### config.mk
export PLATFORM = asap7
export DESIGN_NAME = wb_shared_bus_flat
export DESIGN_NICKNAME = d
export VERILOG_FILES = /design/src/rtl/wb_shared_bus_if.sv /design/src/rtl/wb_shared_bus.sv /design/src/flat_wrapper.sv
export SDC_FILE = /design/constraint.sdc
export NUM_CORES = 1
export LEC_CHECK = 0
export ABC_AREA = 1
export BUFFER_PORTS_ARGS = -buffer_cell BUFx3_ASAP7_75t_R
export CORE_UTILIZATION = 40
export CORNER = TC
export CTS_CLUSTER_SIZE = 16
export DETAILED_ROUTE_END_ITERATION = 6
export GPL_TIMING_DRIVEN = 0
export PLACE_DENSITY = 0.89
export SLEW_MARGIN = 20
export SYNTH_ARGS = -nofsm -noshare
export SYNTH_HDL_FRONTEND = slang
export SYNTH_SLANG_ARGS = --single-unit
### constraint.sdc
# times in ps, capacitances in fF
create_clock -name clk -period 853 [get_ports clk]
set_input_delay 127.95 -clock clk [delete_from_list [all_inputs] [get_ports clk]]
set_output_delay 127.95 -clock clk [all_outputs]
set_load 2 [all_outputs]
### src/rtl/wb_shared_bus_if.sv
// Bundle of master-side and slave-side Wishbone signals seen by wb_shared_bus.
// Signal suffixes are from the interconnect's point of view (_i into it, _o out of it).
interface wb_shared_bus_if #(
  parameter int NUM_MASTERS = 2,
  parameter int NUM_SLAVES  = 4
);
  logic [32*NUM_MASTERS-1:0] m_adr_i;
  logic [32*NUM_MASTERS-1:0] m_dat_i;
  logic [4*NUM_MASTERS-1:0]  m_sel_i;
  logic [NUM_MASTERS-1:0]    m_we_i;
  logic [NUM_MASTERS-1:0]    m_cyc_i;
  logic [NUM_MASTERS-1:0]    m_stb_i;
  logic [31:0]               m_dat_o;
  logic [NUM_MASTERS-1:0]    m_ack_o;
  logic [NUM_MASTERS-1:0]    m_err_o;
  logic [31:0]               s_adr_o;
  logic [31:0]               s_dat_o;
  logic [3:0]                s_sel_o;
  logic                      s_we_o;
  logic [NUM_SLAVES-1:0]     s_cyc_o;
  logic [NUM_SLAVES-1:0]     s_stb_o;
  logic [32*NUM_SLAVES-1:0]  s_dat_i;
  logic [NUM_SLAVES-1:0]     s_ack_i;
  logic [NUM_SLAVES-1:0]     s_err_i;
  logic [NUM_MASTERS-1:0]    grant_o;

  // Interconnect side.
  modport slave (
    input  m_adr_i, m_dat_i, m_sel_i, m_we_i, m_cyc_i, m_stb_i,
    input  s_dat_i, s_ack_i, s_err_i,
    output m_dat_o, m_ack_o, m_err_o,
    output s_adr_o, s_dat_o, s_sel_o, s_we_o, s_cyc_o, s_stb_o, grant_o
  );

  // Environment side: the masters and slave devices attached to the bus.
  modport master (
    output m_adr_i, m_dat_i, m_sel_i, m_we_i, m_cyc_i, m_stb_i,
    output s_dat_i, s_ack_i, s_err_i,
    input  m_dat_o, m_ack_o, m_err_o,
    input  s_adr_o, s_dat_o, s_sel_o, s_we_o, s_cyc_o, s_stb_o, grant_o
  );
endinterface

### src/rtl/wb_shared_bus.sv
// Wishbone shared-bus interconnect: round-robin arbitration held for a whole CYC, mask/match decode,
// error response on unmapped addresses. Define WB_BUS_TIMEOUT_EN to add the bus watchdog.
module wb_shared_bus #(
  parameter int                        NUM_MASTERS    = 2,
  parameter int                        NUM_SLAVES     = 4,
  parameter logic [32*NUM_SLAVES-1:0]  SLAVE_ADDR     = {32'h70010000, 32'h70000000, 32'h40000000, 32'h00000000},
  parameter logic [32*NUM_SLAVES-1:0]  SLAVE_MASK     = {32'hFFFF0000, 32'hFFFF0000, 32'hE0000000, 32'hF0000000},
  parameter int                        TIMEOUT_CYCLES = 255
) (
  input  logic           clk,
  input  logic           rst_n,
  wb_shared_bus_if.slave bus
);
  localparam int IW = (NUM_MASTERS > 1) ? $clog2(NUM_MASTERS) : 1;

  if (NUM_MASTERS < 1 || NUM_MASTERS > 8) begin : g_bad_masters
    $error("wb_shared_bus: NUM_MASTERS out of range 1..8");
  end
  if (NUM_SLAVES < 1 || NUM_SLAVES > 16) begin : g_bad_slaves
    $error("wb_shared_bus: NUM_SLAVES out of range 1..16");
  end
  if (TIMEOUT_CYCLES < 1 || TIMEOUT_CYCLES > 65535) begin : g_bad_timeout
    $error("wb_shared_bus: TIMEOUT_CYCLES out of range 1..65535");
  end

  typedef enum logic [0:0] {IDLE = 1'b0, BUSY = 1'b1} state_e;

  state_e                 state_q;
  logic [NUM_MASTERS-1:0] grant_q;
  logic [IW-1:0]          last_q;
  logic [NUM_MASTERS-1:0] win_s;
  logic [IW-1:0]          win_idx_s;
  logic                   busy_s;
  logic                   g_cyc_s;
  logic                   g_stb_s;
  logic                   g_we_s;
  logic [31:0]            adr_s;
  logic [31:0]            wdat_s;
  logic [3:0]             bsel_s;
  logic [NUM_SLAVES-1:0]  ssel_s;
  logic                   ssel_vld_s;
  logic [31:0]            rdat_s;
  logic                   ack_s;
  logic                   slv_err_s;
  logic                   unm_s;
  logic                   unm_err_q;
  logic                   unm_seen_q;
  logic [31:0]            unm_adr_q;
  logic                   timeout_err_s;
  logic                   err_s;

  assign busy_s = (state_q == BUSY);

  // Round-robin pick: first requester after last_q, scanning upward with wrap.
  always_comb begin
    logic found_l;
    logic take_l;
    win_s     = '0;
    win_idx_s = '0;
    found_l   = 1'b0;
    take_l    = 1'b0;
    for (int i = 1; i <= NUM_MASTERS; i++) begin
      for (int j = 0; j < NUM_MASTERS; j++) begin
        take_l    = ~found_l & bus.m_cyc_i[j] &
                    (int'(last_q) == ((j - i + NUM_MASTERS) % NUM_MASTERS));
        win_s[j]  = win_s[j] | take_l;
        win_idx_s = take_l ? IW'(j) : win_idx_s;
        found_l   = found_l | take_l;
      end
    end
  end

  // Arbitration FSM; the grant is held until the owner drops CYC.
  always_ff @(posedge clk or negedge rst_n) begin
    if (!rst_n) begin
      state_q <= IDLE;
      grant_q <= '0;
      last_q  <= IW'(NUM_MASTERS - 1);
    end else begin
      case (state_q)
        IDLE: begin
          if (|bus.m_cyc_i) begin
            state_q <= BUSY;
            grant_q <= win_s;
            last_q  <= win_idx_s;
          end
        end
        BUSY: begin
          if (!g_cyc_s) begin
            state_q <= IDLE;
            grant_q <= '0;
          end
        end
        default: begin
          state_q <= IDLE;
          grant_q <= '0;
        end
      endcase
    end
  end

  // Master-to-slave mux; grant_q is all-zero in IDLE so every field reads 0.
  always_comb begin
    adr_s  = 32'h0;
    wdat_s = 32'h0;
    bsel_s = 4'h0;
    for (int i = 0; i < NUM_MASTERS; i++) begin
      adr_s  = adr_s  | (grant_q[i] ? bus.m_adr_i[i*32 +: 32] : 32'h0);
      wdat_s = wdat_s | (grant_q[i] ? bus.m_dat_i[i*32 +: 32] : 32'h0);
      bsel_s = bsel_s | (grant_q[i] ? bus.m_sel_i[i*4 +: 4]   : 4'h0);
    end
  end

  assign g_cyc_s = |(bus.m_cyc_i & grant_q);
  assign g_stb_s = |(bus.m_stb_i & grant_q);
  assign g_we_s  = |(bus.m_we_i  & grant_q);

  // Address decode; lowest matching slave wins on overlap.
  always_comb begin
    logic found_l;
    logic hit_l;
    ssel_s  = '0;
    found_l = 1'b0;
    hit_l   = 1'b0;
    for (int k = 0; k < NUM_SLAVES; k++) begin
      hit_l     = ((adr_s & SLAVE_MASK[k*32 +: 32]) == SLAVE_ADDR[k*32 +: 32]);
      ssel_s[k] = busy_s & ~found_l & hit_l;
      found_l   = found_l | hit_l;
    end
    ssel_vld_s = busy_s & found_l;
  end

  // Read-data return from the selected slave.
  always_comb begin
    rdat_s = 32'h0;
    for (int k = 0; k < NUM_SLAVES; k++) begin
      rdat_s = rdat_s | (ssel_s[k] ? bus.s_dat_i[k*32 +: 32] : 32'h0);
    end
  end

  assign ack_s     = |(bus.s_ack_i & ssel_s);
  assign slv_err_s = |(bus.s_err_i & ssel_s);
  assign unm_s     = busy_s & g_stb_s & ~ssel_vld_s;

  // One error pulse per unmapped strobe; re-armed when stb drops or the address moves.
  always_ff @(posedge clk or negedge rst_n) begin
    if (!rst_n) begin
      unm_err_q  <= 1'b0;
      unm_seen_q <= 1'b0;
      unm_adr_q  <= 32'h0;
    end else begin
      unm_err_q  <= unm_s & ~(unm_seen_q & (adr_s == unm_adr_q));
      unm_seen_q <= unm_s;
      unm_adr_q  <= adr_s;
    end
  end

`ifdef WB_BUS_TIMEOUT_EN
  localparam logic [15:0] TO_LAST = 16'(TIMEOUT_CYCLES - 1);

  logic [15:0] to_cnt_q;
  logic        to_q;

  // Watchdog: counts unanswered strobe cycles and fires a single error pulse.
  always_ff @(posedge clk or negedge rst_n) begin
    if (!rst_n) begin
      to_cnt_q <= 16'h0;
      to_q     <= 1'b0;
    end else if (!busy_s || !g_stb_s || ack_s || slv_err_s || unm_s) begin
      to_cnt_q <= 16'h0;
      to_q     <= 1'b0;
    end else if (to_cnt_q == TO_LAST) begin
      to_cnt_q <= 16'h0;
      to_q     <= 1'b1;
    end else begin
      to_cnt_q <= to_cnt_q + 16'h1;
      to_q     <= 1'b0;
    end
  end

  // A slave ack arriving together with the timeout wins.
  assign timeout_err_s = to_q & ~ack_s;
`else
  assign timeout_err_s = 1'b0;
`endif

  assign err_s = slv_err_s | unm_err_q | timeout_err_s;

  assign bus.s_adr_o = adr_s;
  assign bus.s_dat_o = wdat_s;
  assign bus.s_sel_o = bsel_s;
  assign bus.s_we_o  = g_we_s;
  assign bus.s_cyc_o = ssel_s & {NUM_SLAVES{g_cyc_s}};
  assign bus.s_stb_o = ssel_s & {NUM_SLAVES{g_stb_s}};
  assign bus.m_dat_o = rdat_s;
  assign bus.m_ack_o = ack_s ? grant_q : '0;
  assign bus.m_err_o = err_s ? grant_q : '0;
  assign bus.grant_o = grant_q;
endmodule

### src/flat_wrapper.sv
// flat-port wrapper written by rule: the top's interface ports become plain ports
module wb_shared_bus_flat 
#(
  parameter int                        NUM_MASTERS    = 2,
  parameter int                        NUM_SLAVES     = 4,
  parameter logic [32*NUM_SLAVES-1:0]  SLAVE_ADDR     = {32'h70010000, 32'h70000000, 32'h40000000, 32'h00000000},
  parameter logic [32*NUM_SLAVES-1:0]  SLAVE_MASK     = {32'hFFFF0000, 32'hFFFF0000, 32'hE0000000, 32'hF0000000},
  parameter int                        TIMEOUT_CYCLES = 255
)
  (clk, rst_n, bus_m_adr_i, bus_m_dat_i, bus_m_sel_i, bus_m_we_i, bus_m_cyc_i, bus_m_stb_i, bus_s_dat_i, bus_s_ack_i, bus_s_err_i, bus_m_dat_o, bus_m_ack_o, bus_m_err_o, bus_s_adr_o, bus_s_dat_o, bus_s_sel_o, bus_s_we_o, bus_s_cyc_o, bus_s_stb_o, bus_grant_o);
  wb_shared_bus_if #(.NUM_MASTERS(NUM_MASTERS), .NUM_SLAVES(NUM_SLAVES)) bus_i ();
  input  logic clk;
  input  logic rst_n;
  input wire logic [$bits(bus_i.m_adr_i)-1:0] bus_m_adr_i;
  input wire logic [$bits(bus_i.m_dat_i)-1:0] bus_m_dat_i;
  input wire logic [$bits(bus_i.m_sel_i)-1:0] bus_m_sel_i;
  input wire logic [$bits(bus_i.m_we_i)-1:0] bus_m_we_i;
  input wire logic [$bits(bus_i.m_cyc_i)-1:0] bus_m_cyc_i;
  input wire logic [$bits(bus_i.m_stb_i)-1:0] bus_m_stb_i;
  input wire logic [$bits(bus_i.s_dat_i)-1:0] bus_s_dat_i;
  input wire logic [$bits(bus_i.s_ack_i)-1:0] bus_s_ack_i;
  input wire logic [$bits(bus_i.s_err_i)-1:0] bus_s_err_i;
  output wire logic [$bits(bus_i.m_dat_o)-1:0] bus_m_dat_o;
  output wire logic [$bits(bus_i.m_ack_o)-1:0] bus_m_ack_o;
  output wire logic [$bits(bus_i.m_err_o)-1:0] bus_m_err_o;
  output wire logic [$bits(bus_i.s_adr_o)-1:0] bus_s_adr_o;
  output wire logic [$bits(bus_i.s_dat_o)-1:0] bus_s_dat_o;
  output wire logic [$bits(bus_i.s_sel_o)-1:0] bus_s_sel_o;
  output wire logic [$bits(bus_i.s_we_o)-1:0] bus_s_we_o;
  output wire logic [$bits(bus_i.s_cyc_o)-1:0] bus_s_cyc_o;
  output wire logic [$bits(bus_i.s_stb_o)-1:0] bus_s_stb_o;
  output wire logic [$bits(bus_i.grant_o)-1:0] bus_grant_o;
  assign bus_i.m_adr_i = bus_m_adr_i;
  assign bus_i.m_dat_i = bus_m_dat_i;
  assign bus_i.m_sel_i = bus_m_sel_i;
  assign bus_i.m_we_i = bus_m_we_i;
  assign bus_i.m_cyc_i = bus_m_cyc_i;
  assign bus_i.m_stb_i = bus_m_stb_i;
  assign bus_i.s_dat_i = bus_s_dat_i;
  assign bus_i.s_ack_i = bus_s_ack_i;
  assign bus_i.s_err_i = bus_s_err_i;
  assign bus_m_dat_o = bus_i.m_dat_o;
  assign bus_m_ack_o = bus_i.m_ack_o;
  assign bus_m_err_o = bus_i.m_err_o;
  assign bus_s_adr_o = bus_i.s_adr_o;
  assign bus_s_dat_o = bus_i.s_dat_o;
  assign bus_s_sel_o = bus_i.s_sel_o;
  assign bus_s_we_o = bus_i.s_we_o;
  assign bus_s_cyc_o = bus_i.s_cyc_o;
  assign bus_s_stb_o = bus_i.s_stb_o;
  assign bus_grant_o = bus_i.grant_o;
  wb_shared_bus #(.NUM_MASTERS(NUM_MASTERS), .NUM_SLAVES(NUM_SLAVES), .SLAVE_ADDR(SLAVE_ADDR), .SLAVE_MASK(SLAVE_MASK), .TIMEOUT_CYCLES(TIMEOUT_CYCLES)) u_core (.clk(clk), .rst_n(rst_n), .bus(bus_i));
endmodule
# Yosys cells after proc, flatten, opt, wreduce, memory -nomap -nowiden
# Cells that the tools add are included.
dict set report word_totals {
  inputBits 280
  rom_bits 0
  word_cells 92
  regBits 38
  output_inout_bits 115
  latch_bits 0
  n_memories 0
  ram_bits 0
}
dict set report classes {
  div_mod_pow 0
  shifts 0
  bitwise 50
  add_sub_neg 0
  n_eq_ne 6
  n_mux 21
  n_lt_le_gt_ge 0
  n_reduce_logical 9
  n_mul 0
}
# cell n
set ops {}
lappend ops {{$mux W32} 8}
lappend ops {{$or A32 B32 Y32} 5}
lappend ops {{$eq A16 B15 Y1 const B} 2}
lappend ops {{$eq A32 B32 Y1} 1}
lappend ops {{$logic_not A32 Y1} 1}
lappend ops {{$and A1 B1 Y1} 19}
lappend ops {{$and A4 B4 Y4} 4}
lappend ops {{$not A1 Y1} 10}
lappend ops {{$mux W2} 4}
lappend ops {{$mux W4} 2}
lappend ops {{$or A1 B1 Y1} 8}
lappend ops {{$reduce_or A2 Y1} 4}
lappend ops {{$reduce_or A4 Y1} 2}
lappend ops {{$and A2 B2 Y2} 3}
lappend ops {{$mux W1} 5}
lappend ops {{$or A4 B4 Y4} 1}
lappend ops {{$pmux W2 S2} 1}
lappend ops {{$reduce_and A2 Y1} 2}
lappend ops {{$eq A3 B2 Y1 const B} 1}
lappend ops {{$ne A2 B1 Y1 const B} 1}
lappend ops {{$ne A2 B2 Y1 const B} 1}
lappend ops {{$pmux W1 S2} 1}

# Depth between registers and ports, before layout
# Gate-level depths: netlist of run 1.
dict set report depth {
  word_depth 15
  ltp_mapped 13
  mapped_depth_nobuf 10
}

# Worst setup path before layout of run 1
# No wires, ideal clock.
dict set report synth_path {
  kind {input to output}
  startpoint {input port bus_m_adr_i[26]}
  endpoint {output port bus_m_dat_o[10]}
  slack_ps 384.1
  stages 10
  required_time_ps 725.0
  n_path_buf 1
  t_arrival_ps 341.0
  path_cell_list {INVx1 -> NOR2x1 -> NOR2x1 -> NAND2x1 -> NOR2x1 -> NAND2x1 -> NOR2x1 -> NAND2x2 -> BUFx12f -> OAI21x1}
}
dict set report synth_between {
  elab_chain_len 9
}
# item line
set synth_lines {}
lappend synth_lines {{start, declared} flat_wrapper.sv:14} ;# input wire logic [$bits(bus_i.m_adr_i)-1:0] bus_m_adr_i;
lappend synth_lines {{$mux W32 *} wb_shared_bus.sv:108} ;# adr_s = adr_s | (grant_q[i] ? bus.m_adr_i[i*32 +: 32] : 32'h0);
lappend synth_lines {{$or A32 B32 Y32 *} wb_shared_bus.sv:108}
lappend synth_lines {{$eq A16 B15 Y1} wb_shared_bus.sv:126} ;# hit_l = ((adr_s & SLAVE_MASK[k*32 +: 32]) == SLAVE_ADDR[k*32 +: 32]);
lappend synth_lines {{$or A1 B1 Y1} wb_shared_bus.sv:128} ;# found_l = found_l | hit_l;
lappend synth_lines {{$not A1 Y1} wb_shared_bus.sv:127} ;# ssel_s[k] = busy_s & ~found_l & hit_l;
lappend synth_lines {{$and A1 B1 Y1 (2 in a row)} wb_shared_bus.sv:127}
lappend synth_lines {{$mux W32} wb_shared_bus.sv:137} ;# rdat_s = rdat_s | (ssel_s[k] ? bus.s_dat_i[k*32 +: 32] : 32'h0);
lappend synth_lines {{$or A32 B32 Y32 *} wb_shared_bus.sv:137}
lappend synth_lines {{end, declared} flat_wrapper.sv:23} ;# output wire logic [$bits(bus_i.m_dat_o)-1:0] bus_m_dat_o;
# Mark *: on every way between the ends. The rest lies on a longest branch, timed or not.

# Final worst setup path of run 1
dict set report layout_path {
  startpoint {register u_core.grant_q[0], in the netlist u_core.bus.grant_o[0]}
  endpoint {output port bus_m_dat_o[16]}
}
dict set report layout_between {
  elab_chain_len 10
}
# item line
set layout_lines {}
lappend layout_lines {{start, declared} wb_shared_bus.sv:29} ;# logic [NUM_MASTERS-1:0] grant_q;
lappend layout_lines {{start signal, assigned} wb_shared_bus.sv:84} ;# grant_q <= win_s;
lappend layout_lines {{$mux W32 *} wb_shared_bus.sv:108}
lappend layout_lines {{$or A32 B32 Y32 *} wb_shared_bus.sv:108}
lappend layout_lines {{$logic_not A32 Y1 / $eq A3 B2 Y1 (equally long branches)} wb_shared_bus.sv:126}
lappend layout_lines {{$not A1 Y1 / $or A1 B1 Y1 (equally long branches)} {wb_shared_bus.sv:127, wb_shared_bus.sv:128}}
lappend layout_lines {{$and A1 B1 Y1, or another cell as far along} wb_shared_bus.sv:127}
lappend layout_lines {{$and A1 B1 Y1 / $not A1 Y1 (equally long branches)} wb_shared_bus.sv:127}
lappend layout_lines {{$mux W32 / $and A1 B1 Y1 (equally long branches)} {wb_shared_bus.sv:137, wb_shared_bus.sv:127}}
lappend layout_lines {{$or A32 B32 Y32, or another cell as far along} wb_shared_bus.sv:137}
lappend layout_lines {{$or A32 B32 Y32 / $mux W32 (equally long branches)} wb_shared_bus.sv:137}
lappend layout_lines {{$or A32 B32 Y32 *} wb_shared_bus.sv:137}
# Marked as above.

==> impl_metrics.prom, run 1 <==
# TYPE chip_impl_metric gauge
chip_impl_info{name="worstSetupStartpointType",value="register"} 1
chip_impl_metric{name="drt_first_iter_violations",unit=""} 120
chip_impl_metric{name="die_height",unit="um"} 15.2
chip_impl_info{name="hold_path_startpoint",value="u_core.last_q"} 1
chip_impl_metric{name="count_of_buffering_cells_on_the_critical_path_with_inverters_included",unit=""} 6
chip_impl_info{name="worst_setup_path_end_kind",value="output port"} 1
chip_impl_info{name="mostFrequentLayoutCell",value="BUFx3"} 1
chip_impl_metric{name="clock_sinks",unit=""} 38
chip_impl_metric{name="drt.antenna.violating_nets",unit=""} 0
chip_impl_metric{name="synth_async_reset_ratio",unit="%"} 100
chip_impl_metric{name="clockBufferDepth",unit=""} 2
chip_impl_metric{name="fillerInstances",unit=""} 895
chip_impl_info{name="worst_hold_path.endpoint",value="u_core.last_q"} 1
chip_impl_metric{name="synth-seq-cells",unit=""} 38
chip_impl_metric{name="place_area",unit="um2"} 108
chip_impl_metric{name="reg2reg_depth",unit=""} 12
chip_impl_metric{name="max_slew_violation_count",unit=""} 0
chip_impl_metric{name="design.core.area",unit="um2"} 170
chip_impl_info{name="outcome",value="completed"} 1
chip_impl_metric{name="number_of_endpoints_failing_setup_at_the_final_stage",unit=""} 0
chip_impl_metric{name="post_cts.resized_instances",unit=""} 0
chip_impl_metric{name="deepest_level_of_the_cts_h_tree",unit=""} 2
chip_impl_info{name="yosys_most_used_dff",value="DFFASRHQNx1"} 1
chip_impl_metric{name="final.min_clock_period",unit="ps"} 561
chip_impl_metric{name="fmax",unit="MHz"} 1780
chip_impl_metric{name="post-place-ws",unit="ps"} 320
chip_impl_metric{name="ports",unit=""} 395
chip_impl_metric{name="die_w",unit="um"} 15.2
chip_impl_info{name="critical_path.cell_chain",value="BUFx12f, INVx11, BUFx12f, BUFx12f, AOI22x1, NAND2x1, NOR2x1, NAND2x2, BUFx4f, OAI22x1, AOI21x1, OAI21x1, BUFx3"} 1
chip_impl_info{name="critical-path-top-delay-family",value="buffers and inverters"} 1
chip_impl_info{name="top_library_cells_by_usage_in_the_layout_fill_and_taps_aside",value="395 x BUFx3, 155 x INVx1, 63 x NAND2x1, 42 x AOI21x1"} 1
chip_impl_info{name="ctsRootBufferMaster",value="BUFx4"} 1
chip_impl_metric{name="total_of_warnings_raised_by_yosys",unit=""} 1
chip_impl_metric{name="worst-endpoint-arrival",unit="ps"} 433
chip_impl_metric{name="gp_routability_congestion",unit=""} 0.613
chip_impl_info{name="min-delay-path-class",value="register to register"} 1
chip_impl_metric{name="setup_slack",unit="ps"} 292
chip_impl_metric{name="fp-row-count",unit=""} 48
chip_impl_metric{name="clk_latency",unit="ps"} 58
chip_impl_metric{name="drv.max_cap_violation_count",unit=""} 0
chip_impl_info{name="crit_top_cell",value="BUFx12f"} 1
chip_impl_metric{name="synth_cells",unit=""} 585
chip_impl_metric{name="largest_net_degree_at_the_start_of_global_routing",unit=""} 39
chip_impl_metric{name="max_clock_skew",unit="ps"} 3.42
chip_impl_metric{name="router_iterations_before_antenna_repair",unit=""} 4
chip_impl_metric{name="post-cts-setup-buffer-count",unit=""} 0
chip_impl_metric{name="crit_fanout",unit=""} 10
chip_impl_metric{name="netlist-cell-type-count",unit=""} 29
chip_impl_info{name="netlist_top_cells_area",value="DFFASRHQNx1 21%, INVx1 9.8%, OAI22x1 8.6%"} 1
chip_impl_metric{name="cts-buffers-inserted",unit=""} 5
chip_impl_metric{name="routed_wire_length_per_instance",unit="um"} 2.23
chip_impl_info{name="grt_setup_unrepaired",value="false"} 1
chip_impl_info{name="post-synth-top-area-cell",value="DFFASRHQNx1"} 1
chip_impl_metric{name="final_cell_area",unit="um2"} 109
chip_impl_metric{name="layout-drive-gt1-share",unit="%"} 47.2
chip_impl_metric{name="post-route-period-util",unit="%"} 65.8
chip_impl_info{name="timing.setup.critical_path_class",value="register to output port"} 1
chip_impl_metric{name="timing.critical_path.required",unit="ps"} 725
chip_impl_metric{name="placement.io_buffers",unit=""} 394
chip_impl_metric{name="fin_tns_setup",unit="ps"} 0
chip_impl_info{name="worst_r2r_endpoint",value="u_core.unm_err_q"} 1
chip_impl_metric{name="via_count_of_the_first_global_routing_pass",unit=""} 6990
chip_impl_metric{name="report.final.hold_viol_count",unit=""} 0
chip_impl_metric{name="nNetsFinal",unit=""} 1303
chip_impl_metric{name="cts.hold.buffers_added",unit=""} 0
chip_impl_metric{name="vias_per_cell",unit=""} 6.32
chip_impl_metric{name="insertedDiodeCount",unit=""} 0
chip_impl_metric{name="num_vias",unit=""} 7079
chip_impl_metric{name="synthToLayoutAreaGrowth",unit="%"} 57.5
chip_impl_metric{name="cts.clk_slew.worst_paths",unit="ps"} 23
chip_impl_metric{name="wirelength",unit="um"} 2500
chip_impl_metric{name="die-area",unit="um2"} 230
chip_impl_metric{name="timing_worst_slew_pin_value",unit="ps"} 127
chip_impl_metric{name="ir_drop",unit="mV"} 1.95
chip_impl_metric{name="hold-path-cell-count",unit=""} 2
chip_impl_metric{name="largest_stage_delay_on_the_critical_path",unit="ps"} 70
chip_impl_metric{name="grt_first_pass_wirelength",unit="um"} 3680
chip_impl_metric{name="hpwlAfterDp",unit="um"} 2200
chip_impl_metric{name="regToRegSetupSlack",unit="ps"} 507
chip_impl_metric{name="sequential_to_total_area_share_from_yosys_stat",unit="%"} 20.8
chip_impl_metric{name="initial_core_util",unit="%"} 40.7
chip_impl_metric{name="synthesis.area_per_instance",unit="um2"} 0.118
chip_impl_metric{name="netlist.area_leader.share",unit="%"} 20.8
chip_impl_metric{name="max_slew_margin",unit="%"} 60.4
chip_impl_info{name="tritoncts",value="done"} 1
chip_impl_info{name="worstReg2RegStart",value="u_core.bus.grant_o[1]"} 1
chip_impl_metric{name="post-route-drc-count",unit=""} 0
chip_impl_metric{name="leakage",unit="uW"} 0.0979
chip_impl_metric{name="syn-cell-area",unit="um2"} 69.3
chip_impl_metric{name="power.density_cell_area",unit="nW/um2"} 6100
chip_impl_metric{name="global_route.overflow_total",unit=""} 0
chip_impl_metric{name="grtUsageTotal",unit="%"} 12.8
chip_impl_info{name="cp_slowest_cell",value="DFFASRHQNx1"} 1
-- state kept, by name (all words and copies together) (netlist names) --
signal	flops
u_core.busy_s	1
u_core.unm_err_q	1
u_core.unm_seen_q	1
u_core.bus.grant_o	2
u_core.last_q	1
u_core.unm_adr_q	32
-- worst min-delay path: stages (launching register included) --
cell and delay (ps):
DFFASRHQNx1 66, INVx1 11, AO21x1 21
-- per-layer routing --
metal / share of wire (%) / track usage, % / routed length, um / vias to the layer above
M2: 30 / 25.1 / 756 / 3560
M4: 20 / 9.52 / 501 / 208
M3: 41 / 23.0 / 1020 / 590
M6: 0 / 0 / 0 / 0
M7: 0 / 0 / 0 / -
M1: - / - / - / 2721
M5: 9.1 / 5.67 / 228 / 0
-- final cells by class --
class                   instances  area, um2  area share [%]
multi-input cells             357       43.2            39.5
repair buffers                394       34.5            31.6
flip-flops and latches         38       14.4            13.2
tie cells                      38       1.66            1.52
inverters                     157       7.12            6.52
well taps                      96       2.80            2.56
plain buffers                  32       4.56            4.18
clock inverters                 1     0.0875          0.0801
clock buffers                   7      0.889           0.815
-- where the power goes --
part / total (uW) / switching [uW] / leakage, uW / internal, uW
registers: 89.8 / 12.8 / 0.00620 / 76.9
logic: 537 / 283 / 0.0904 / 254
clock network: 38.8 / 18.8 / 0.00124 / 20.0
total: 666 / 315 / 0.0979 / 351
-- synthesized netlist by cell type (all sizes together) (2+ instances only) --
| cell type | count |
|---|---|
| XOR2 | 15 |
| DFFASRHQN | 38 |
| NOR2 | 38 |
| OAI21 | 41 |
| OA21 | 2 |
| OAI22 | 41 |
| AO21 | 3 |
| AO22 | 41 |
| AND2 | 5 |
| BUF | 32 |
| INV | 157 |
| NAND3 | 13 |
| AND3 | 3 |
| AOI21 | 42 |
| AOI22 | 21 |
| XNOR2 | 9 |
| NOR3 | 5 |
| NAND2 | 76 |
-- per-stage QoR --
step                utilization [%]  cells  hold slack (ps)  total power, uW
floorplan                         -    622             75.4              464
global placement               63.6   1112             78.6              626
detailed placement             63.6   1112             80.3              631
CTS                            64.2   1120             79.4              669
global route                   64.2   1120             81.3              692
finish                         64.2   1120             80.5              666
-- kinds of logic after synthesis --
logic type / Yosys count / share of synthesized area (%)
AOI/OAI and AO/OA: 193 / 35.8
xor gates and xnor gates: 24 / 5.56
buffers and inverters: 189 / 16.9
DFF: 38 / 20.8
other: 1 / 0.0631
and+or+nand+nor: 140 / 20.9
-- worst max path at each step --
stage                                     start         endpoint  slack (ps)  cells past startpoint
after global routing      u_core.bus.grant_o[0]  bus_m_dat_o[14]         270                     12
final                     u_core.bus.grant_o[0]  bus_m_dat_o[16]         292                     13
after CTS                 u_core.bus.grant_o[0]  bus_m_dat_o[16]         290                     12
after detailed placement        bus_m_adr_i[27]  bus_m_dat_o[16]         320                     12
after floorplan                 bus_m_adr_i[26]  bus_m_dat_o[10]         384                     10
after global placement          bus_m_adr_i[27]  bus_m_dat_o[16]         321                     12
Note: power is estimated with default switching activity, not from simulation.
==> run 2, diff against run 1 <==
- ABC_AREA: 1 -> 0
- CORE_UTILIZATION: 40 -> 36
- PLACE_DENSITY: 0.89 -> 0.91
- clock period: 853 -> 480 ps (I/O delays scaled with it)
==> run 2 against run 1 <==
  * Synthesized cell count fell by 36%
  * Register-to-register slack got worse by 380 ps
  * Hold slack got worse by 56 ps
  * First-iteration DRC count fell by 48%
  * Non-clock buffer count rose by 19
  * Setup slack got worse by 290 ps
==> impl_metrics.prom, run 2 <==
# TYPE chip_impl_metric gauge
chip_impl_info{name="crit_path_start",value="u_core.bus.grant_o[1]"} 1
chip_impl_metric{name="crit_fanout",unit=""} 7
chip_impl_metric{name="synth_compound_area_share",unit="%"} 44.2
chip_impl_metric{name="yosys.area_share.simple",unit="%"} 10.8
chip_impl_metric{name="wirelength",unit="um"} 2200
chip_impl_info{name="yosys_most_used_dff",value="DFFASRHQNx1"} 1
chip_impl_metric{name="num_vias",unit=""} 6126
chip_impl_metric{name="via_count_of_the_first_global_routing_pass",unit=""} 6101
chip_impl_metric{name="synth_adder_area_share",unit="%"} 0
chip_impl_metric{name="power.density_cell_area",unit="nW/um2"} 11000
chip_impl_metric{name="design.core.area",unit="um2"} 143
chip_impl_metric{name="fp-row-count",unit=""} 44
chip_impl_metric{name="route.m3.wl",unit="um"} 927
chip_impl_info{name="mostFrequentLayoutCell",value="BUFx3"} 1
chip_impl_metric{name="router_iterations_before_antenna_repair",unit=""} 4
chip_impl_metric{name="timing_worst_slew_pin_value",unit="ps"} 121
chip_impl_metric{name="placement.io_buffers",unit=""} 394
chip_impl_metric{name="ports",unit=""} 395
chip_impl_metric{name="max_slew_margin",unit="%"} 62.2
chip_impl_metric{name="largest_net_degree_at_the_start_of_global_routing",unit=""} 39
chip_impl_metric{name="seqCellArea",unit="um2"} 14.4
chip_impl_metric{name="die-area",unit="um2"} 199
chip_impl_info{name="netlist_top_cells_area",value="DFFASRHQNx1 27%, AO22x1 21%, AO21x1 7.5%"} 1
chip_impl_info{name="synth.top_cells.by_count",value="85 x AO22x1, 45 x AO21x1, 38 x DFFASRHQNx1"} 1
chip_impl_info{name="registers.top_by_ff_count",value="u_core.unm_adr_q"} 1
chip_impl_metric{name="synth-xor-area-share",unit="%"} 8.20
chip_impl_info{name="tritoncts",value="done"} 1
chip_impl_info{name="cp_slowest_cell",value="DFFASRHQNx1"} 1
chip_impl_metric{name="ir_drop",unit="mV"} 3.83
chip_impl_metric{name="grt_first_pass_wirelength",unit="um"} 3150
chip_impl_metric{name="number_of_endpoints_failing_setup_at_the_final_stage",unit=""} 0
chip_impl_metric{name="initial_core_util",unit="%"} 36.8
chip_impl_metric{name="grtUsageTotal",unit="%"} 12.8
chip_impl_metric{name="fillerInstances",unit=""} 756
chip_impl_metric{name="post-route-drc-count",unit=""} 0
chip_impl_metric{name="timing.critical_path.required",unit="ps"} 408
chip_impl_metric{name="reg2reg_depth",unit=""} 10
chip_impl_metric{name="cts.clk_slew.worst_paths",unit="ps"} 24
chip_impl_metric{name="fmax",unit="MHz"} 2090
chip_impl_metric{name="drt_first_iter_violations",unit=""} 63
chip_impl_metric{name="die_height",unit="um"} 14.1
chip_impl_info{name="worstReg2RegStart",value="u_core.bus.grant_o[1]"} 1
chip_impl_metric{name="largest_stage_delay_on_the_critical_path",unit="ps"} 75
chip_impl_metric{name="clk_latency",unit="ps"} 56
chip_impl_metric{name="final_cell_area",unit="um2"} 95.1
chip_impl_metric{name="post-route-period-util",unit="%"} 99.6
chip_impl_metric{name="synthesis.area_per_instance",unit="um2"} 0.141
chip_impl_metric{name="multiInputGateArea",unit="um2"} 33.4
chip_impl_metric{name="layout-drive-gt1-share",unit="%"} 67.1
chip_impl_metric{name="synth-seq-cells",unit=""} 38
chip_impl_metric{name="hpwlAfterDp",unit="um"} 1930
chip_impl_metric{name="synth_cells",unit=""} 372
chip_impl_metric{name="clock_sinks",unit=""} 38
chip_impl_info{name="worst_r2r_endpoint",value="u_core.unm_err_q"} 1
chip_impl_info{name="yosys.cell_count.top_type",value="AO22x1"} 1
chip_impl_metric{name="netlist.area_leader.share",unit="%"} 27.4
chip_impl_metric{name="insertedDiodeCount",unit=""} 0
chip_impl_info{name="worstSetupStartpointType",value="register"} 1
chip_impl_metric{name="max_slew_violation_count",unit=""} 0
chip_impl_metric{name="detailroute.wirelength.m4",unit="um"} 397
chip_impl_metric{name="drt.antenna.violating_nets",unit=""} 0
chip_impl_metric{name="cts-buffers-inserted",unit=""} 5
chip_impl_info{name="ctsRootBufferMaster",value="BUFx4"} 1
chip_impl_metric{name="global_route.overflow_total",unit=""} 0
chip_impl_metric{name="regToRegSetupSlack",unit="ps"} 123
chip_impl_metric{name="count_of_buffering_cells_on_the_critical_path_with_inverters_included",unit=""} 4
chip_impl_metric{name="report.final.hold_viol_count",unit=""} 0
chip_impl_metric{name="synthToLayoutAreaGrowth",unit="%"} 80.8
chip_impl_metric{name="detail_route.wirelength.m2",unit="um"} 629
chip_impl_metric{name="clockBufferDepth",unit=""} 2
chip_impl_metric{name="number_of_flip_flops_in_the_largest_register",unit=""} 32
chip_impl_metric{name="place_area",unit="um2"} 91.3
chip_impl_metric{name="drv.max_cap_violation_count",unit=""} 0
chip_impl_info{name="outcome",value="completed"} 1
chip_impl_metric{name="cts.hold.buffers_added",unit=""} 0
chip_impl_metric{name="syn-cell-area",unit="um2"} 52.6
chip_impl_metric{name="sequential_to_total_area_share_from_yosys_stat",unit="%"} 27.4
chip_impl_info{name="critical-path-top-delay-family",value="compound AO/OA/AOI/OAI gates"} 1
chip_impl_metric{name="die_w",unit="um"} 14.1
chip_impl_metric{name="netlist-cell-type-count",unit=""} 40
chip_impl_metric{name="deepest_level_of_the_cts_h_tree",unit=""} 2
chip_impl_metric{name="total_power",unit="uW"} 1050
chip_impl_info{name="grt_setup_unrepaired",value="true"} 1
chip_impl_info{name="synth_comb_area_leader",value="compound AO/OA/AOI/OAI gates"} 1
chip_impl_info{name="top_library_cells_by_usage_in_the_layout_fill_and_taps_aside",value="385 x BUFx3, 84 x AO22x1, 45 x AO21x1, 38 x DFFASRHQNx1, 38 x TIEHIx1"} 1
chip_impl_info{name="top_layer",value="M5"} 1
chip_impl_metric{name="nNetsFinal",unit=""} 1099
chip_impl_info{name="min-delay-path-class",value="input pin to asynchronous set/reset pin"} 1
chip_impl_info{name="timing.setup.critical_path_class",value="register to output port"} 1
chip_impl_metric{name="leakage",unit="uW"} 0.0946
chip_impl_info{name="critical_path.cell_chain",value="BUFx3, OR4x1, OA211x2, AOI21x1, AND3x1, BUFx6f, BUFx12f, AO21x1, AO21x2, BUFx6f"} 1
chip_impl_metric{name="max_clock_skew",unit="ps"} 3.09
chip_impl_info{name="post-synth-top-area-cell",value="DFFASRHQNx1"} 1
chip_impl_metric{name="worst-endpoint-arrival",unit="ps"} 406
chip_impl_metric{name="synth_async_reset_ratio",unit="%"} 100
chip_impl_metric{name="vias_per_cell",unit=""} 6.75
chip_impl_info{name="worst_setup_path_end_kind",value="output port"} 1
chip_impl_metric{name="gp_routability_congestion",unit=""} 0.609
chip_impl_metric{name="final.min_clock_period",unit="ps"} 478
chip_impl_metric{name="routed_wire_length_per_instance",unit="um"} 2.43
chip_impl_metric{name="total_of_warnings_raised_by_yosys",unit=""} 1
chip_impl_info{name="crit_top_cell",value="BUFx6f"} 1
[run 2: stage by stage]
stage	TNS (ps)	instances	worst slack (ps)	hold WS, ps	utilization, %
detailed placement	0	891	22.5	73.6	63.8
global placement	0	891	23.5	72.1	63.8
CTS	0	906	0.713	26.9	65.1
floorplan	0	409	80.5	45.3	-
global route	-217	908	-10.1	26.4	66.5
finish	0	908	1.73	24.9	66.5
[run 2: area by class of cell]
type | instances | share of cell area [%]
clock buffer | 7 | 0.935
tie | 38 | 1.75
timing repair buffer | 406 | 38.7
clock inverter | 1 | 0.0920
tap | 88 | 2.70
inverter | 12 | 0.644
multi-input combinational | 279 | 35.1
sequential | 38 | 15.1
buffer | 39 | 4.97
[run 2: per-layer routing]
layer	global-route usage (%)	vias up
M6	0	0
M4	8.58	233
M7	0	-
M2	24.2	2978
M3	23.8	651
M1	-	2264
M5	6.97	0
[run 2: worst max-delay path by stage]
stage                      end  slack (ps)  cells after the start
6_report       bus_m_dat_o[23]           2                     10
5_1_grt        bus_m_dat_o[23]         -10                     11
4_1_cts         bus_m_err_o[1]         0.7                     10
3_5_place_dp    bus_m_err_o[1]          23                     10
3_3_place_gp    bus_m_err_o[1]          23                     10
2_1_floorplan  bus_m_dat_o[11]          80                      9
[run 2: timing repair]
item	4_1_cts	5_1_grt
gates resized for setup	3	34
cloned	0	2
endpoints found under the setup margin	38	36
pin swaps	2	12
setup buffers	7	3
[run 2: logic make-up (layout without fill, tap and decap cells)]
group,count (synthesis),after routing
AOI/OAI and AO/OA,197,197
xor gates and xnor gates,26,26
buffers and inverters,54,465
DFF,38,38
other,1,38
and+or+nand+nor,56,56
[run 2: where the power goes]
part           switching, uW  internal, uW
combinational            354           466
clock                   30.9          35.4
sequential              21.4           138
==> run 3, diff against run 2 <==
- CTS_BUF_LIST: unset -> BUFx16f_ASAP7_75t_R
==> run 3 against run 2 <==
  * Sequential share of layout area up 0.27 points
  * Register-to-register slack gained 15 ps
  * Final area shrank 1.7%
  * Critical path type unchanged
  * Setup slack improved by 10 ps
  * Largest cell class unchanged
  * Critical endpoint is now bus_m_dat_o[25]
  * Global-route usage is essentially flat
  * Non-clock buffer count is 6 lower
  * Sequential cell count unchanged
  * Highest routed layer unchanged
==> impl_metrics.prom, run 3 (synthesis gave the netlist of run 2 again) <==
# TYPE chip_impl_metric gauge
chip_impl_info{name="outcome",value="completed"} 1
chip_impl_metric{name="max_slew_margin",unit="%"} 62.6
chip_impl_info{name="registers.top_by_ff_count",value="u_core.unm_adr_q"} 1
chip_impl_info{name="grt_setup_unrepaired",value="false"} 1
chip_impl_metric{name="clk_latency",unit="ps"} 40
chip_impl_metric{name="final.min_clock_period",unit="ps"} 468
chip_impl_metric{name="wirelength",unit="um"} 2170
chip_impl_metric{name="nNetsFinal",unit=""} 1093
chip_impl_metric{name="power.combinational.fraction",unit="%"} 74.3
chip_impl_metric{name="pwr-share-clk",unit="%"} 10.6
chip_impl_metric{name="place_area",unit="um2"} 91.3
chip_impl_metric{name="ports",unit=""} 395
chip_impl_metric{name="max_slew_violation_count",unit=""} 0
chip_impl_metric{name="clockBufferDepth",unit=""} 2
chip_impl_metric{name="fp-row-count",unit=""} 44
chip_impl_metric{name="layout-drive-gt1-share",unit="%"} 66.7
chip_impl_metric{name="pwr-share-seq",unit="%"} 15.1
chip_impl_metric{name="via_count_of_the_first_global_routing_pass",unit=""} 6047
chip_impl_metric{name="timing.critical_path.required",unit="ps"} 408
chip_impl_metric{name="cts.clk_slew.worst_paths",unit="ps"} 11
chip_impl_metric{name="number_of_endpoints_failing_setup_at_the_final_stage",unit=""} 0
chip_impl_metric{name="final_cell_area",unit="um2"} 93.5
chip_impl_metric{name="final_core_util",unit="%"} 65.3
chip_impl_metric{name="p_int",unit="uW"} 655
chip_impl_info{name="top_library_cells_by_usage_in_the_layout_fill_and_taps_aside",value="404 x BUFx3, 85 x AO22x1, 45 x AO21x1, 38 x DFFASRHQNx1, 38 x TIEHIx1"} 1
chip_impl_metric{name="switching_share",unit="%"} 38.4
chip_impl_info{name="crit_path_start",value="u_core.bus.grant_o[1]"} 1
chip_impl_metric{name="hpwlAfterDp",unit="um"} 1930
chip_impl_metric{name="fin_tns_setup",unit="ps"} 0
chip_impl_info{name="min-delay-path-class",value="input pin to asynchronous set/reset pin"} 1
chip_impl_info{name="tritoncts",value="done"} 1
chip_impl_metric{name="post-route-period-util",unit="%"} 97.5
chip_impl_metric{name="num_vias",unit=""} 6025
chip_impl_metric{name="synthToLayoutAreaGrowth",unit="%"} 77.7
chip_impl_metric{name="setup_slack",unit="ps"} 11.8
chip_impl_metric{name="grt_first_pass_wirelength",unit="um"} 3140
chip_impl_metric{name="deepest_level_of_the_cts_h_tree",unit=""} 2
chip_impl_info{name="worstSetupStartpointType",value="register"} 1
chip_impl_metric{name="ir_drop",unit="mV"} 4.31
chip_impl_metric{name="insertedDiodeCount",unit=""} 0
chip_impl_metric{name="routed_wire_length_per_instance",unit="um"} 2.40
chip_impl_info{name="ctsRootBufferMaster",value="BUFx16f"} 1
chip_impl_metric{name="drt.antenna.violating_nets",unit=""} 0
chip_impl_metric{name="global_route.overflow_total",unit=""} 0
chip_impl_info{name="mostFrequentLayoutCell",value="BUFx3"} 1
chip_impl_metric{name="power.density_cell_area",unit="nW/um2"} 11400
chip_impl_metric{name="report.final.hold_viol_count",unit=""} 0
chip_impl_metric{name="post-route-drc-count",unit=""} 0
chip_impl_metric{name="drv.max_cap_violation_count",unit=""} 0
chip_impl_metric{name="fmax",unit="MHz"} 2140
chip_impl_metric{name="router_iterations_before_antenna_repair",unit=""} 4
chip_impl_metric{name="post-place-cells",unit=""} 891
chip_impl_metric{name="netSwitchingPower",unit="uW"} 409
chip_impl_metric{name="post-place-ws",unit="ps"} 22.5
chip_impl_metric{name="gp_routability_congestion",unit=""} 0.609
chip_impl_metric{name="max_clock_skew",unit="ps"} 2.35
chip_impl_metric{name="crit_fanout",unit=""} 10
chip_impl_metric{name="design.core.area",unit="um2"} 143
chip_impl_metric{name="worst-endpoint-arrival",unit="ps"} 396
chip_impl_info{name="worstReg2RegStart",value="u_core.bus.grant_o[0]"} 1
chip_impl_metric{name="leakage",unit="uW"} 0.0894
chip_impl_metric{name="die_w",unit="um"} 14.1
chip_impl_metric{name="fin_cells",unit=""} 902
chip_impl_metric{name="timing_worst_slew_pin_value",unit="ps"} 120
chip_impl_metric{name="die_height",unit="um"} 14.1
chip_impl_info{name="worst_setup_path_end_kind",value="output port"} 1
chip_impl_metric{name="vias_per_cell",unit=""} 6.68
chip_impl_metric{name="drt_first_iter_violations",unit=""} 80
chip_impl_metric{name="initial_core_util",unit="%"} 36.8
chip_impl_metric{name="number_of_flip_flops_in_the_largest_register",unit=""} 32
chip_impl_metric{name="die-area",unit="um2"} 199
chip_impl_metric{name="fillerInstances",unit=""} 756
chip_impl_metric{name="grtUsageTotal",unit="%"} 12.8
chip_impl_info{name="timing.setup.critical_path_class",value="register to output port"} 1
chip_impl_metric{name="cts-buffers-inserted",unit=""} 5
chip_impl_metric{name="placement.io_buffers",unit=""} 394
chip_impl_metric{name="largest_net_degree_at_the_start_of_global_routing",unit=""} 39
chip_impl_metric{name="clock_sinks",unit=""} 38
[run 3: critical path, stage by stage, from the launching register on]
cell and delay, ps:
DFFASRHQNx1 68, INVx4 17, BUFx12f 23, OR4x1 37
OA211x2 46, AOI21x1 23, AND3x1 32, BUFx6f 23
BUFx6f 22, AO21x1 23, AO21x2 18, BUFx3 18
[run 3: repair_timing]
item | 4_1_cts | 5_1_grt
hold buffers | 0 | 0
endpoints found under the setup margin | 34 | 15
cloned | 0 | 0
gates resized for setup | 0 | 2
setup buffers | 2 | 1
[run 3: final timing paths]
check	to	slack (ps)	depth (start not counted)
worst max-delay path	bus_m_dat_o[25]	12	11
worst min-delay path	u_core.unm_adr_q[9]	45	1
worst max register to register	u_core.unm_err_q	138	8
worst min register to register	u_core.last_q	75	2
max in group asynchronous	u_core.last_q	370	1
min in group clk	u_core.unm_adr_q[4]	55	2
[run 3: power groups by stage]
| stage | combinational [uW] | sequential [uW] | clock, uW |
|---|---|---|---|
| after global placement | 775 | 164 | 0 |
| after detailed placement | 780 | 166 | 0 |
| after floorplan | 503 | 162 | 0 |
| after CTS | 789 | 160 | 113 |
| final | 791 | 160 | 113 |
| after global routing | 821 | 162 | 116 |
[run 3: routing by layer]
metal / global-route usage (%) / vias to the layer above / part of all wire, % / routed length [um]
M7: 0 / - / 0 / 0
M6: 0 / 0 / 0 / 0
M5: 6.78 / 0 / 11 / 242
M4: 8.64 / 223 / 18 / 380
M3: 24.0 / 617 / 42 / 914
M2: 24.0 / 2932 / 29 / 630
M1: - / 2253 / - / -
[run 3: per-stage QoR]
step	hold slack [ps]	total power (uW)
6_report	45.0	1060
5_1_grt	47.8	1100
4_1_cts	46.8	1060
3_5_place_dp	73.6	946
3_3_place_gp	72.1	940
2_1_floorplan	45.3	665
[run 3: final cells by class]
cell class | count | area (um2) | area share (%)
plain buffers | 42 | 4.36 | 4.66
clock buffers | 5 | 1.60 | 1.72
clock inverters | 3 | 0.204 | 0.218
inverters | 12 | 0.612 | 0.655
multi-input cells | 279 | 33.3 | 35.7
flip-flops and latches | 38 | 14.4 | 15.4
well taps | 88 | 2.57 | 2.74
tie cells | 38 | 1.66 | 1.78
repair buffers | 397 | 34.7 | 37.1
